File: src/rtl/i_fetch.sv
// Instruction-fetch stage: owns the PC, drives instruction memory and registers the IF/ID pair.
// Optional build macro IF_DELAY_SLOT_EN: a redirect edge keeps the delay-slot word instead of a NOP.
module i_fetch #(
   parameter logic [31:0] RESET_PC = 32'h00000000,
   parameter logic [31:0] NOP      = 32'h00000015
) (
   input  logic        clk,
   input  logic        rst_n,
   input  logic        stall,
   input  logic        jump_or_branch,
   input  logic [31:0] target,
   input  logic        reg_lock_if,
   input  logic [3:0]  lock_len,
   output logic [31:0] imem_addr,
   input  logic [31:0] imem_data,
   output logic [31:0] instruction,
   output logic [31:0] pc_plus_four,
   output logic        lock_busy
);

   localparam logic [0:0] RUN  = 1'b0;
   localparam logic [0:0] LOCK = 1'b1;

   logic [0:0]  state;
   logic [3:0]  cnt;
   logic [31:0] pc;
   logic [31:0] pc_next_seq;

   assign pc_next_seq = pc + 32'd4;
   assign imem_addr   = pc;
   assign lock_busy   = (state == LOCK);

   // A lock of N edges spends its first edge in RUN, so LOCK only covers the remaining N-1.
   always_ff @(posedge clk or negedge rst_n) begin
      if (!rst_n) begin
         pc           <= RESET_PC;
         instruction  <= NOP;
         pc_plus_four <= 32'h00000000;
         state        <= RUN;
         cnt          <= 4'd0;
      end else if (!stall) begin
         if (state == LOCK) begin
            cnt <= cnt - 4'd1;
            if (cnt == 4'd1) begin
               state <= RUN;
            end
         end else if (jump_or_branch) begin
            pc           <= target;
            pc_plus_four <= pc_next_seq;
`ifdef IF_DELAY_SLOT_EN
            instruction  <= imem_data;
`else
            instruction  <= NOP;
`endif
         end else if (reg_lock_if) begin
            if (lock_len > 4'd1) begin
               state <= LOCK;
               cnt   <= lock_len - 4'd1;
            end
         end else begin
            instruction  <= imem_data;
            pc_plus_four <= pc_next_seq;
            pc           <= pc_next_seq;
         end
      end
   end

endmodule

File: config.mk
export PLATFORM = asap7
export DESIGN_NAME = i_fetch
export DESIGN_NICKNAME = d
export VERILOG_FILES = /design/src/rtl/i_fetch.sv
export SDC_FILE = /design/constraint.sdc
export NUM_CORES = 1
export LEC_CHECK = 0
export ABC_AREA = 1
export BUFFER_PORTS_ARGS = -buffer_cell BUFx2_ASAP7_75t_R
export CAP_MARGIN = 10
export CORE_UTILIZATION = 61
export CORNER = BC
export CTS_BUF_LIST = BUFx8_ASAP7_75t_R
export DETAILED_ROUTE_END_ITERATION = 12
export GPL_ROUTABILITY_DRIVEN = 0
export GPL_TIMING_DRIVEN = 0
export PLACE_DENSITY = 0.89
export SYNTH_ARGS = -nofsm -noshare
export SYNTH_HDL_FRONTEND = slang
export SYNTH_SLANG_ARGS = --single-unit
export TNS_END_PERCENT = 5
File: constraint.sdc
# times in ps, capacitances in fF
create_clock -name clk -period 270 [get_ports clk]
set_input_delay 54 -clock clk [delete_from_list [all_inputs] [get_ports clk]]
set_output_delay 54 -clock clk [all_outputs]
set_load 0.5 [all_outputs]
; ---- Yosys cells after proc, flatten, opt, wreduce, memory -nomap -nowiden
; Cells that the tools add are included.
[classes]
add_sub_neg = 3
mux = 14
bitwise_logic = 2
n_reduce_logical = 4
eq_ne = 3
n_lt_le_gt_ge = 1
[ops]
columns = op, count
row1 = 2-to-1 mux 32 bit, 5
row2 = "adder 32 x 3 -> 32 bit, second input constant", 1
row3 = 2-to-1 mux 4 bit, 4
row4 = "subtractor 4 x 1 -> 4 bit, second input constant", 2
row5 = 2-to-1 mux 1 bit, 5
row6 = "== test 4 x 1 -> 1 bit, second input constant", 1
row7 = "greater-than comparator 4 x 1 -> 1 bit, second input constant", 1
row8 = AND reduction 4 bit, 1
row9 = nonzero test 2 bit, 2
row10 = AND reduction 3 bit, 1
row11 = "inequality test 2 x 1 -> 1 bit, second input constant", 1
row12 = "inequality test 2 bit, second input constant", 1
row13 = inverter 1 bit, 2
[word_totals]
in_bits = 73
out_inout_bits = 97
elab_cells = 32
regBits = 101

; ---- Logic depth before layout (Yosys ltp)
; Gate-level depths: netlist of the first run.
[logic_depth]
depth_word = 5
ltp_mapped = 9
mapped_depth_nobuf = 9

; ---- Least setup slack after synthesis of the first run
; Ideal clock, no wire load.
[synth_timing]
path_kind = register to register
start = reg pc[2], in the netlist imem_addr[2]
end = reg pc[15], in the netlist imem_addr[15]
setup_time_ps = 15.5
period_less_slack_ps = 189.8
required_ps = 254.5
n_path_buf = 0
slack_ps = 80.2
path_stages_with_launch = 8
t_arrival_ps = 174.4
path_cell_list = DFFASRHQNx1 -> NOR2x2 -> NAND2x2 -> NOR2x1 -> NAND2x2 -> XOR2x2 -> NAND2x1 -> AOI22x1
[synth_via]
elab_chain_cells = 3
[synth_lines]
columns = item, line
row1 = from (decl), 26  ; logic [31:0] pc;
row2 = from (signal assigned), 48  ; pc <= target;
row3 = from (signal assigned), 63  ; pc <= pc_next_seq;
row4 = adder 32 x 3 -> 32 bit, 29  ; assign pc_next_seq = pc + 32'd4;
row5 = 2-to-1 mux 32 bit, 55  ; end else if (reg_lock_if) begin
row6 = 2-to-1 mux 32 bit, 47  ; end else if (jump_or_branch) begin
; Every way passes these cells. The select of a mux whose other input is x is not followed.
; A chain may end at the register's enable or synchronous reset.

; ---- Final worst setup path of the first run
[layout_timing]
start = reg pc[2], in the netlist imem_addr[2]
end = reg pc_plus_four[20]
[layout_via]
elab_chain_cells = 3
[layout_lines]
columns = item, line
row1 = adder 32 x 3 -> 32 bit (*), 29
row2 = 2-to-1 mux 32 bit, 55
row3 = 2-to-1 mux 32 bit (*), 47
row4 = to (signal assigned), 49  ; pc_plus_four <= pc_next_seq;
row5 = to (signal assigned), 62  ; pc_plus_four <= pc_next_seq;
row6 = to (decl), 17  ; output logic [31:0] pc_plus_four,
; Mark *: on every way between the ends. The rest lies on a longest branch, timed or not. The select of a mux whose other input is x is not followed.

==> impl_metrics.csv, run 1 <==
group,metric,value,unit
status,status,"finished clean",
sta,max_slew.worst_pin.slew,139.8,ps
sta,setup_tns,0,ps
synth,yosys_warnings,1,
setup_path,crit_type,"reg2reg",
route,wl_m2,641,um
global_route,m4_usage,4.431,%
synth,ys_types,34,
clocking,h-tree-depth,3,
route,ant_nets,0,
sta,period_minus_slack,211.0,ps
clocking,hold_buffers,0,
final_layout,antenna_cells,0,
floorplan,start_util,62.17,%
placement,post-dp-hpwl,1576,um
clocking,clock_latency,43,ps
global_route,busiest_layer,"M2",
sta,fin_skew,3.177,ps
sta,fmax,4740,MHz
synth,synthFlopType,"DFFASRHQNx1",
power_and_ir_drop,p_per_area,23010,nW/um2
synth,avgSynthCellArea,0.1354,um2
clocking,clkSlewWorstSetupHoldPaths,15,ps
clocking,clockBufferDepth,2,
synth,async_flop_share,100.0,%
route,route.m4.wl,280,um
setup_path,cp_num_buf_inv,1,
sta,slew_viol_final,0,
route,dr.pass1.iters,4,
synth,synth_seq_cells,101,
hold_path,hold_path_class,"in2reg",
global_route,m3_usage,23.47,%
sta,setup_slack,59.01,ps
floorplan,fp.dieH,14.07,um
route,wire_per_inst,1.877,um
power_and_ir_drop,peakVddDrop,6.191,mV
power_and_ir_drop,power_leakage,53.57,nW
global_route,grt_pass1_vias,6376,
route,wl_m3,895,um
floorplan,coreArea,143.1,um2
global_route,grt-ovfl-total,0,
sta,rsz0062_at_grt,"no",
run,drv_cap,0,
sta,hold_viol,0,
setup_path,worstPathMaxFanout,5,
placement,place_ws,62.61,ps
route,vias_per_cell,6.454,
global_route,grt_pass1_wl,3063,um
route,drt-total-wl,1935,um
global_route,grt_max_degree,38,
setup_path,slowest_delay,57,ps
floorplan,die_area,198.1,um2
global_route,track_usage,12.25,%
setup_path,cp-end-kind,"flip-flop",
setup_path,crit_required,299,ps
sta,slew_headroom,56.31,%
floorplan,io_pins,170,
sta,fin_crit_sh,78.14,%
floorplan,rows,44,
synth,synthCells,657,
clocking,cts_resized,0,
placement,io_buffers,168,
route,dr_total_vias,6654,
global_route,grt_util_m2,27.64,%
floorplan,die_w,14.07,um
sta,final-setup-viol-count,0,
setup_path,cp_data_arrival_time,240,ps
synth,syn_area,88.94,um2
final_layout,fin_nets,1011,
clocking,postCtsSetupRepairBufs,0,
clocking,numCtsBuffers,9,
clocking,root_buffer,"BUFx8",
route,drt_iter0_markers,167,
synth,synth_seq_area_share,43.05,%
final_layout,drive_gt1_share,30.43,%
route,route.detailed.drc,0,
setup_path,startpoint_type,"flip-flop",
clocking,tritoncts,"done",
setup_path,critical_path.slowest_cell,"DFFASRHQNx1",
setup_path,path_cells,"NOR2x2, NAND2x2, NOR2x2, NAND2x2, INVx3, NAND2x2, AO21x1, AND2x2",
final_layout,syn_to_final_growth,24.87,%
clocking,cts.sinks,101,
setup_path,path_delay_family,"simple AND/OR/NAND/NOR gates",
setup_path,timing.critical_path.mode_cell,"NAND2x2",
==> cell usage in the layout, fill, tap and decap left out, types with 7 or more instances in the layout <==
master and count:
NAND3x1 8, AND3x1 37, DFFASRHQNx1 101, AOI22x1 7
TIEHIx1 101, NOR2x1 63, AOI21x1 32, BUFx6f 12
AND2x2 11, BUFx2 185, BUFx8 10, OA21x2 12
XOR2x2 16, INVx1 110, NAND2x1 55, NOR3x1 8
OAI21x1 43, AO21x1 86
==> metal layers <==
layer | vias up | part of all wire (%)
M6 | 0 | 0
M5 | 0 | 6.0
M2 | 3474 | 33
M3 | 524 | 46
M4 | 121 | 14
M7 | - | 0
M1 | 2535 | -
==> layout make-up <==
cell class	instances	area, um2
Clock inverter	6	0.5395
Tap cell	88	2.566
Tie cell	101	4.418
Timing Repair Buffer	170	12.89
Clock buffer	10	1.750
Buffer	37	4.082
Sequential cell	101	38.29
Fill cell	763	32.00
Multi-Input combinational cell	402	41.25
Inverter	116	5.278
==> power by group <==
| group | internal [W] | total [W] | switching (W) |
|---|---|---|---|
| registers | 0.000808 | 0.000983 | 0.000175 |
| logic | 0.000578 | 0.00118 | 0.000604 |
| clock network | 0.000182 | 0.000390 | 0.000208 |
==> state kept, by name, indices dropped and copies added, names as in the netlist <==
name	flops
cnt	4
imem_addr	32
lock_busy	1
instruction	32
pc_plus_four	32
==> worst paths after layout <==
path | startpoint | end | slack, ps | cells past startpoint
max reg2reg | imem_addr[2] | pc_plus_four[20] | 59 | 8
min | target[19] | imem_addr[19] | 26 | 3
min in group asynchronous | rst_n | cnt[1] | 30 | 1
min reg2reg | pc_plus_four[26] | pc_plus_four[26] | 38 | 1
max | imem_addr[2] | pc_plus_four[20] | 59 | 8
max in group asynchronous | rst_n | pc_plus_four[4] | 144 | 3
==> kinds of logic (layout without fill, tap and decap cells) <==
kind of cell / after synthesis / in the layout / share of synthesized area [%]
and+or+nand+nor: 201 / 201 / 21.90
AOI/OAI and AO/OA: 185 / 185 / 21.59
buffers and inverters: 153 / 339 / 10.52
DFF: 101 / 101 / 43.05
xor gates and xnor gates: 16 / 16 / 2.885
other: 1 / 101 / 0.04918
==> through the flow <==
step           cells  instance area (um2)  hold slack [ps]  total power, W  util [%]
2_1_floorplan    757                93.31            28.21        0.001816         -
4_1_cts         1031                111.1            24.09        0.002561     77.63
5_1_grt         1031                111.1            23.54        0.002646     77.63
3_3_place_gp    1013                108.1            37.79        0.002161     75.58
6_report        1031                111.1            25.56        0.002556     77.63
3_5_place_dp    1015                108.8            38.03        0.002179     76.03
==> tightest hold or removal path, delay by kind of cell <==
kind	cells	cell delay [ps]
compound gates	2	14
buf+inv	1	11
==> synth_stat cells (2+ instances only) <==
cell type	number	area share, %
AND2x2	11	1.1
AND3x1	37	3.6
AO21x1	86	8.5
AOI21x1	32	4.2
AOI22x1	7	1.1
BUFx12f	2	0.59
BUFx2	17	1.4
BUFx3	4	0.39
BUFx6f	12	2.0
DFFASRHQNx1	101	43
INVx1	110	5.4
INVx2	2	0.13
INVx3	2	0.16
NAND2x1	55	5.4
NAND2x2	6	0.98
NAND3x1	8	1.4
NOR2x1	63	6.2
NOR2x2	5	0.82
NOR3x1	8	1.4
OA21x2	12	1.4
OAI21x1	43	5.6
OAI22x1	2	0.33
OR2x2	5	0.49
OR4x1	2	0.23
XOR2x2	16	2.9
No activity file was read; power rests on OpenSTA's default activity.
==> run 2, diff against run 1 <==
--- a/config.mk
+++ b/config.mk
@@ -8,13 +8,13 @@
 export ABC_AREA = 1
 export BUFFER_PORTS_ARGS = -buffer_cell BUFx2_ASAP7_75t_R
 export CAP_MARGIN = 10
-export CORE_UTILIZATION = 61
+export CORE_UTILIZATION = 56
 export CORNER = BC
 export CTS_BUF_LIST = BUFx8_ASAP7_75t_R
 export DETAILED_ROUTE_END_ITERATION = 12
 export GPL_ROUTABILITY_DRIVEN = 0
 export GPL_TIMING_DRIVEN = 0
-export PLACE_DENSITY = 0.89
+export PLACE_DENSITY = 0.83
 export SYNTH_ARGS = -nofsm -noshare
 export SYNTH_HDL_FRONTEND = slang
 export SYNTH_SLANG_ARGS = --single-unit
==> constraint.sdc (replaced) <==
# times in ps, capacitances in fF
create_clock -name clk -period 212 [get_ports clk]
set_input_delay 42.4 -clock clk [delete_from_list [all_inputs] [get_ports clk]]
set_output_delay 42.4 -clock clk [all_outputs]
set_load 0.5 [all_outputs]
==> run 2 against run 1 <==
  * Routed wire length is 3.8% higher
  * Clock power is 28% higher
  * Power is 28% higher
  * Sequential share of layout area is 0.29 points lower
  * Critical endpoint unchanged
  * Via count is 1.7% higher
  * Clock skew is 0.35 ps higher
  * Critical path depth stayed put
  * Worst hold slack worse by 17 ps
==> impl_metrics.csv, run 2 (synthesis gave the netlist of run 1 again) <==
group,metric,value,unit
hold_path,hold_path_class,"in2async",
route,dr_total_vias,6767,
sta,max_slew.worst_pin.slew,93.04,ps
route,wl_m2,693,um
final_layout,antenna_cells,0,
sta,whs,8.777,ps
clocking,numCtsBuffers,9,
setup_path,cp-end-kind,"flip-flop",
final_layout,drive_gt1_share,30.70,%
setup_path,worstPathMaxFanout,5,
placement,io_buffers,168,
power_and_ir_drop,peakVddDrop,7.754,mV
floorplan,io_pins,170,
final_layout,fin_cells,1040,
clocking,root_buffer,"BUFx8",
sta,fmax,4881,MHz
clocking,cts.sinks,101,
route,wire_per_inst,1.932,um
sta,rsz0062_at_grt,"no",
run,drv_cap,0,
setup_path,cp_data_arrival_time,236,ps
floorplan,die_area,213.2,um2
clocking,clkSlewWorstSetupHoldPaths,17,ps
power_and_ir_drop,power.internal,0.002001,W
clocking,tritoncts,"done",
final_layout,fin_nets,1016,
power_and_ir_drop,switchingPower,0.001278,W
power_and_ir_drop,power_leakage,53.89,nW
sta,period_minus_slack,204.9,ps
floorplan,start_util,57.16,%
global_route,track_usage,11.63,%
floorplan,rows,46,
route,route.m4.wl,234,um
setup_path,crit_type,"reg2reg",
global_route,grt_pass1_vias,6308,
setup_path,startpoint_type,"flip-flop",
route,dr.pass1.iters,5,
setup_path,crit_required,243,ps
clocking,clockBufferDepth,2,
placement,post-dp-hpwl,1613,um
sta,fin_skew,3.532,ps
final_layout,syn_to_final_growth,25.93,%
global_route,grt_max_degree,42,
sta,slew_headroom,70.93,%
status,status,"finished clean",
power_and_ir_drop,p_sw_share,38.98,%
route,drt_iter0_markers,118,
final_layout,most-common-layout-cells,"185 x BUFx2, 111 x INVx1, 101 x DFFASRHQNx1, 101 x TIEHIx1, 86 x AO21x1",
clocking,h-tree-depth,3,
clocking,clock_latency,44,ps
global_route,grt-ovfl-total,0,
sta,fin_crit_sh,96.63,%
floorplan,coreArea,155.6,um2
floorplan,die_w,14.60,um
route,wl_m3,926,um
power_and_ir_drop,p_per_area,29280,nW/um2
sta,slew_viol_final,0,
floorplan,fp.dieH,14.60,um
power_and_ir_drop,pwr-share-seq,38.0,%
sta,hold_viol,0,
global_route,grt_pass1_wl,3126,um
route,ant_nets,0,
route,drt-total-wl,2009,um
power_and_ir_drop,combinationalPowerShare,46.8,%
power_and_ir_drop,clkPwrFrac,15.2,%
route,vias_per_cell,6.507,
placement,placed_cells,1019,
route,route.detailed.drc,0,
final_layout,final_common_cell,"BUFx2",
sta,final-setup-viol-count,0,
run 2: timing repair:
item                                    4_1_cts  5_1_grt
setup buffers                                 1        4
endpoints found under the setup margin        1        7
gates resized for setup                       0        0
hold buffers                                  0        0
run 2: final cells by class:
| cell class | count | area [um2] |
|---|---|---|
| fill | 851 | 43.59 |
| clock inverter | 7 | 1.108 |
| clock buffer | 9 | 1.575 |
| inverter | 116 | 5.278 |
| tap | 92 | 2.683 |
| timing repair buffer | 175 | 13.33 |
| buffer | 37 | 4.082 |
| sequential | 101 | 38.29 |
| tie | 101 | 4.418 |
| multi-input combinational | 402 | 41.25 |
run 2: path summary, 6_finish.rpt:
path / endpoint / cells past startpoint / startpoint / slack (ps)
setup / recovery: pc_plus_four[20] / 8 / imem_addr[13] / 7
hold / removal: imem_addr[22] / 1 / rst_n / 9
setup reg to reg: pc_plus_four[20] / 8 / imem_addr[13] / 7
hold reg to reg: pc_plus_four[26] / 1 / pc_plus_four[26] / 39
max in group asynchronous: instruction[0] / 2 / rst_n / 129
min in group clk: imem_addr[26] / 3 / target[26] / 12
run 2: power by group through the flow:
stage | Combinational, W | Clock, W | Sequential, W
floorplan | 0.00107 | 0 | 0.00124
global placement | 0.00149 | 0 | 0.00127
detailed placement | 0.00150 | 0 | 0.00127
CTS | 0.00152 | 0.000502 | 0.00125
global route | 0.00162 | 0.000520 | 0.00126
finish | 0.00153 | 0.000499 | 0.00125
run 2: layer usage:
| layer | GRT usage, % | vias to the layer above |
|---|---|---|
| M7 | 0 | - |
| M6 | 0 | 0 |
| M5 | 5.553 | 2 |
| M4 | 3.216 | 136 |
| M3 | 22.01 | 471 |
| M2 | 26.66 | 3613 |
| M1 | - | 2545 |
run 2: critical path, cell delays in order, from the launching register on:
cell and delay, ps:
DFFASRHQNx1 60, NOR2x1 21, NAND2x1 18, NOR2x1 15, NAND2x2 19, INVx3 12, NAND2x2 12, AO21x1 16
AND2x2 15
run 2: metrics by stage:
step | utilization (%) | setup slack [ps] | area [um2] | power (W) | TNS (ps)
2_1_floorplan | - | 22.15 | 93.31 | 0.002313 | 0
3_3_place_gp | 69.57 | -11.13 | 108.2 | 0.002757 | -26.35
3_5_place_dp | 69.98 | 4.082 | 108.9 | 0.002773 | 0
4_1_cts | 71.76 | 1.154 | 111.7 | 0.003271 | 0
5_1_grt | 71.98 | 0.04041 | 112.0 | 0.003396 | 0
6_report | 71.98 | 7.140 | 112.0 | 0.003279 | 0
==> run 3, diff against run 2 <==
--- a/config.mk
+++ b/config.mk
@@ -8,7 +8,9 @@
 export ABC_AREA = 1
 export BUFFER_PORTS_ARGS = -buffer_cell BUFx2_ASAP7_75t_R
 export CAP_MARGIN = 10
-export CORE_UTILIZATION = 56
+export CELL_PAD_IN_SITES_DETAIL_PLACEMENT = 0
+export CELL_PAD_IN_SITES_GLOBAL_PLACEMENT = 1
+export CORE_UTILIZATION = 44
 export CORNER = BC
 export CTS_BUF_LIST = BUFx8_ASAP7_75t_R
 export DETAILED_ROUTE_END_ITERATION = 12
==> run 3 against run 2 <==
  * Via count is 0.25% lower
  * Sequential power about the same
  * Final area increased by 1.2%
  * Register-to-register slack barely moved
  * Cell count grew 2.1%
  * Core utilization shrank 15 points
  * Die area is 23% higher
  * Fmax is 0.27% lower
  * Routed wire length grew 5.0%
  * Count of clock-buffer cells in the layout stayed put
  * Power increased by 1.6%
  * Largest cell class unchanged
==> impl_metrics.csv, run 3 (synthesis gave the netlist of run 1 again) <==
group,metric,value,unit
floorplan,io_pins,170,
route,ant_nets,0,
route,drt-total-wl,2110,um
global_route,grt-ovfl-total,0,
setup_path,worstPathMaxFanout,5,
global_route,grt_pass1_wl,3250,um
floorplan,coreArea,198.6,um2
floorplan,die_area,263.0,um2
setup_path,rrSetupSlack,7,ps
route,drt_iter0_markers,90,
sta,whs,11.29,ps
final_layout,most-common-layout-cells,"185 x BUFx2, 110 x INVx1, 101 x DFFASRHQNx1, 101 x TIEHIx1, 86 x AO21x1",
sta,slew_headroom,60.47,%
final_layout,fin_nets,1027,
placement,placed_area,109.2,um2
floorplan,fp.dieH,16.22,um
sta,fin_skew,3.416,ps
setup_path,cp_data_arrival_time,235,ps
clocking,numCtsBuffers,9,
sta,fmax,4868,MHz
status,status,"finished clean",
placement,io_buffers,168,
sta,period_minus_slack,205.4,ps
floorplan,rows,52,
floorplan,die_w,16.22,um
final_layout,syn_to_final_growth,27.41,%
floorplan,start_util,44.77,%
sta,max_slew.worst_pin.slew,126.5,ps
clocking,root_buffer,"BUFx8",
global_route,grt_pass1_vias,6329,
route,wire_per_inst,1.987,um
setup_path,crit_type,"reg2reg",
clocking,clock_latency,43,ps
setup_path,startpoint_type,"flip-flop",
route,vias_per_cell,6.356,
final_layout,design_area,113.3,um2
clocking,clockBufferDepth,2,
setup_path,cp-end-kind,"flip-flop",
route,route.detailed.drc,0,
clocking,tritoncts,"done",
placement,placed_cells,1031,
sta,fin_crit_sh,96.89,%
sta,rsz0062_at_grt,"no",
run,drv_cap,0,
final_layout,fin_cells,1062,
setup_path,crit_required,241,ps
clocking,cts.sinks,101,
route,dr.pass1.iters,4,
placement,post-dp-hpwl,1665,um
route,dr_total_vias,6750,
hold_path,hold_path_class,"in2reg",
clocking,clkSlewWorstSetupHoldPaths,17,ps
sta,hold_viol,0,
global_route,track_usage,9.779,%
power_and_ir_drop,power_leakage,54.61,nW
final_layout,drive_gt1_share,31.52,%
sta,final-setup-viol-count,0,
global_route,grt_max_degree,42,
clocking,h-tree-depth,3,
final_layout,final_core_util,57.05,%
final_layout,final_common_cell,"BUFx2",
sta,slew_viol_final,0,
final_layout,antenna_cells,0,
power_and_ir_drop,p_per_area,29400,nW/um2
power_and_ir_drop,peakVddDrop,8.428,mV
==> run 3: worst paths after layout <==
kind / depth (start not counted) / end / startpoint
hold reg to reg: 1 / pc_plus_four[31] / pc_plus_four[31]
setup reg to reg: 8 / pc_plus_four[20] / imem_addr[3]
min in group asynchronous: 1 / pc_plus_four[25] / rst_n
max in group asynchronous: 2 / instruction[2] / rst_n
setup / recovery: 8 / pc_plus_four[20] / imem_addr[3]
hold / removal: 3 / imem_addr[28] / target[28]
==> run 3: routing by layer <==
metal	vias to the layer above	GRT usage [%]	wire length [um]
M1	2566	-	-
M2	3675	22.74	822
M3	386	18.82	978
M4	123	3.048	186
M5	0	3.537	123
M6	0	0	0
M7	-	0	0
==> run 3: area by class of cell <==
class / count / area, um2
Timing Repair Buffer: 186 / 14.29
Inverter: 116 / 5.278
Multi-Input combinational cell: 402 / 41.25
Clock inverter: 6 / 1.108
Buffer: 37 / 4.082
Sequential cell: 101 / 38.29
Fill cell: 1159 / 85.32
Clock buffer: 9 / 1.575
Tap cell: 104 / 3.033
Tie cell: 101 / 4.418
==> run 3: metrics by stage <==
stage               power [W]  setup WS (ps)  setup TNS, ps
floorplan            0.002313          22.15              0
global placement     0.002773         -14.50         -42.91
detailed placement   0.002782         0.4885              0
CTS                  0.003286        0.03680              0
global route         0.003459         0.3605              0
finish               0.003332          6.590              0
==> run 3: power breakdown <==
| group | total [W] | internal (W) | switching (W) |
|---|---|---|---|
| Clock | 0.000508 | 0.000220 | 0.000288 |
| Sequential | 0.00124 | 0.00103 | 0.000211 |
| Combinational | 0.00158 | 0.000789 | 0.000796 |
==> run 3: worst max-delay path, stage by stage, from the launching register on <==
cell and delay, ps:
DFFASRHQNx1 54, NOR2x2 20, NAND2x2 19, NOR2x2 17, NAND2x2 21, INVx3 12
NAND2x2 13, AO21x1 17, AND2x2 15
==> run 3: what timing repair did <==
item,4_1_cts,5_1_grt
hold buffers,0,0
setup buffers,1,15
resized for setup,0,0
endpoints found under the setup margin,2,9
pin swaps,0,3
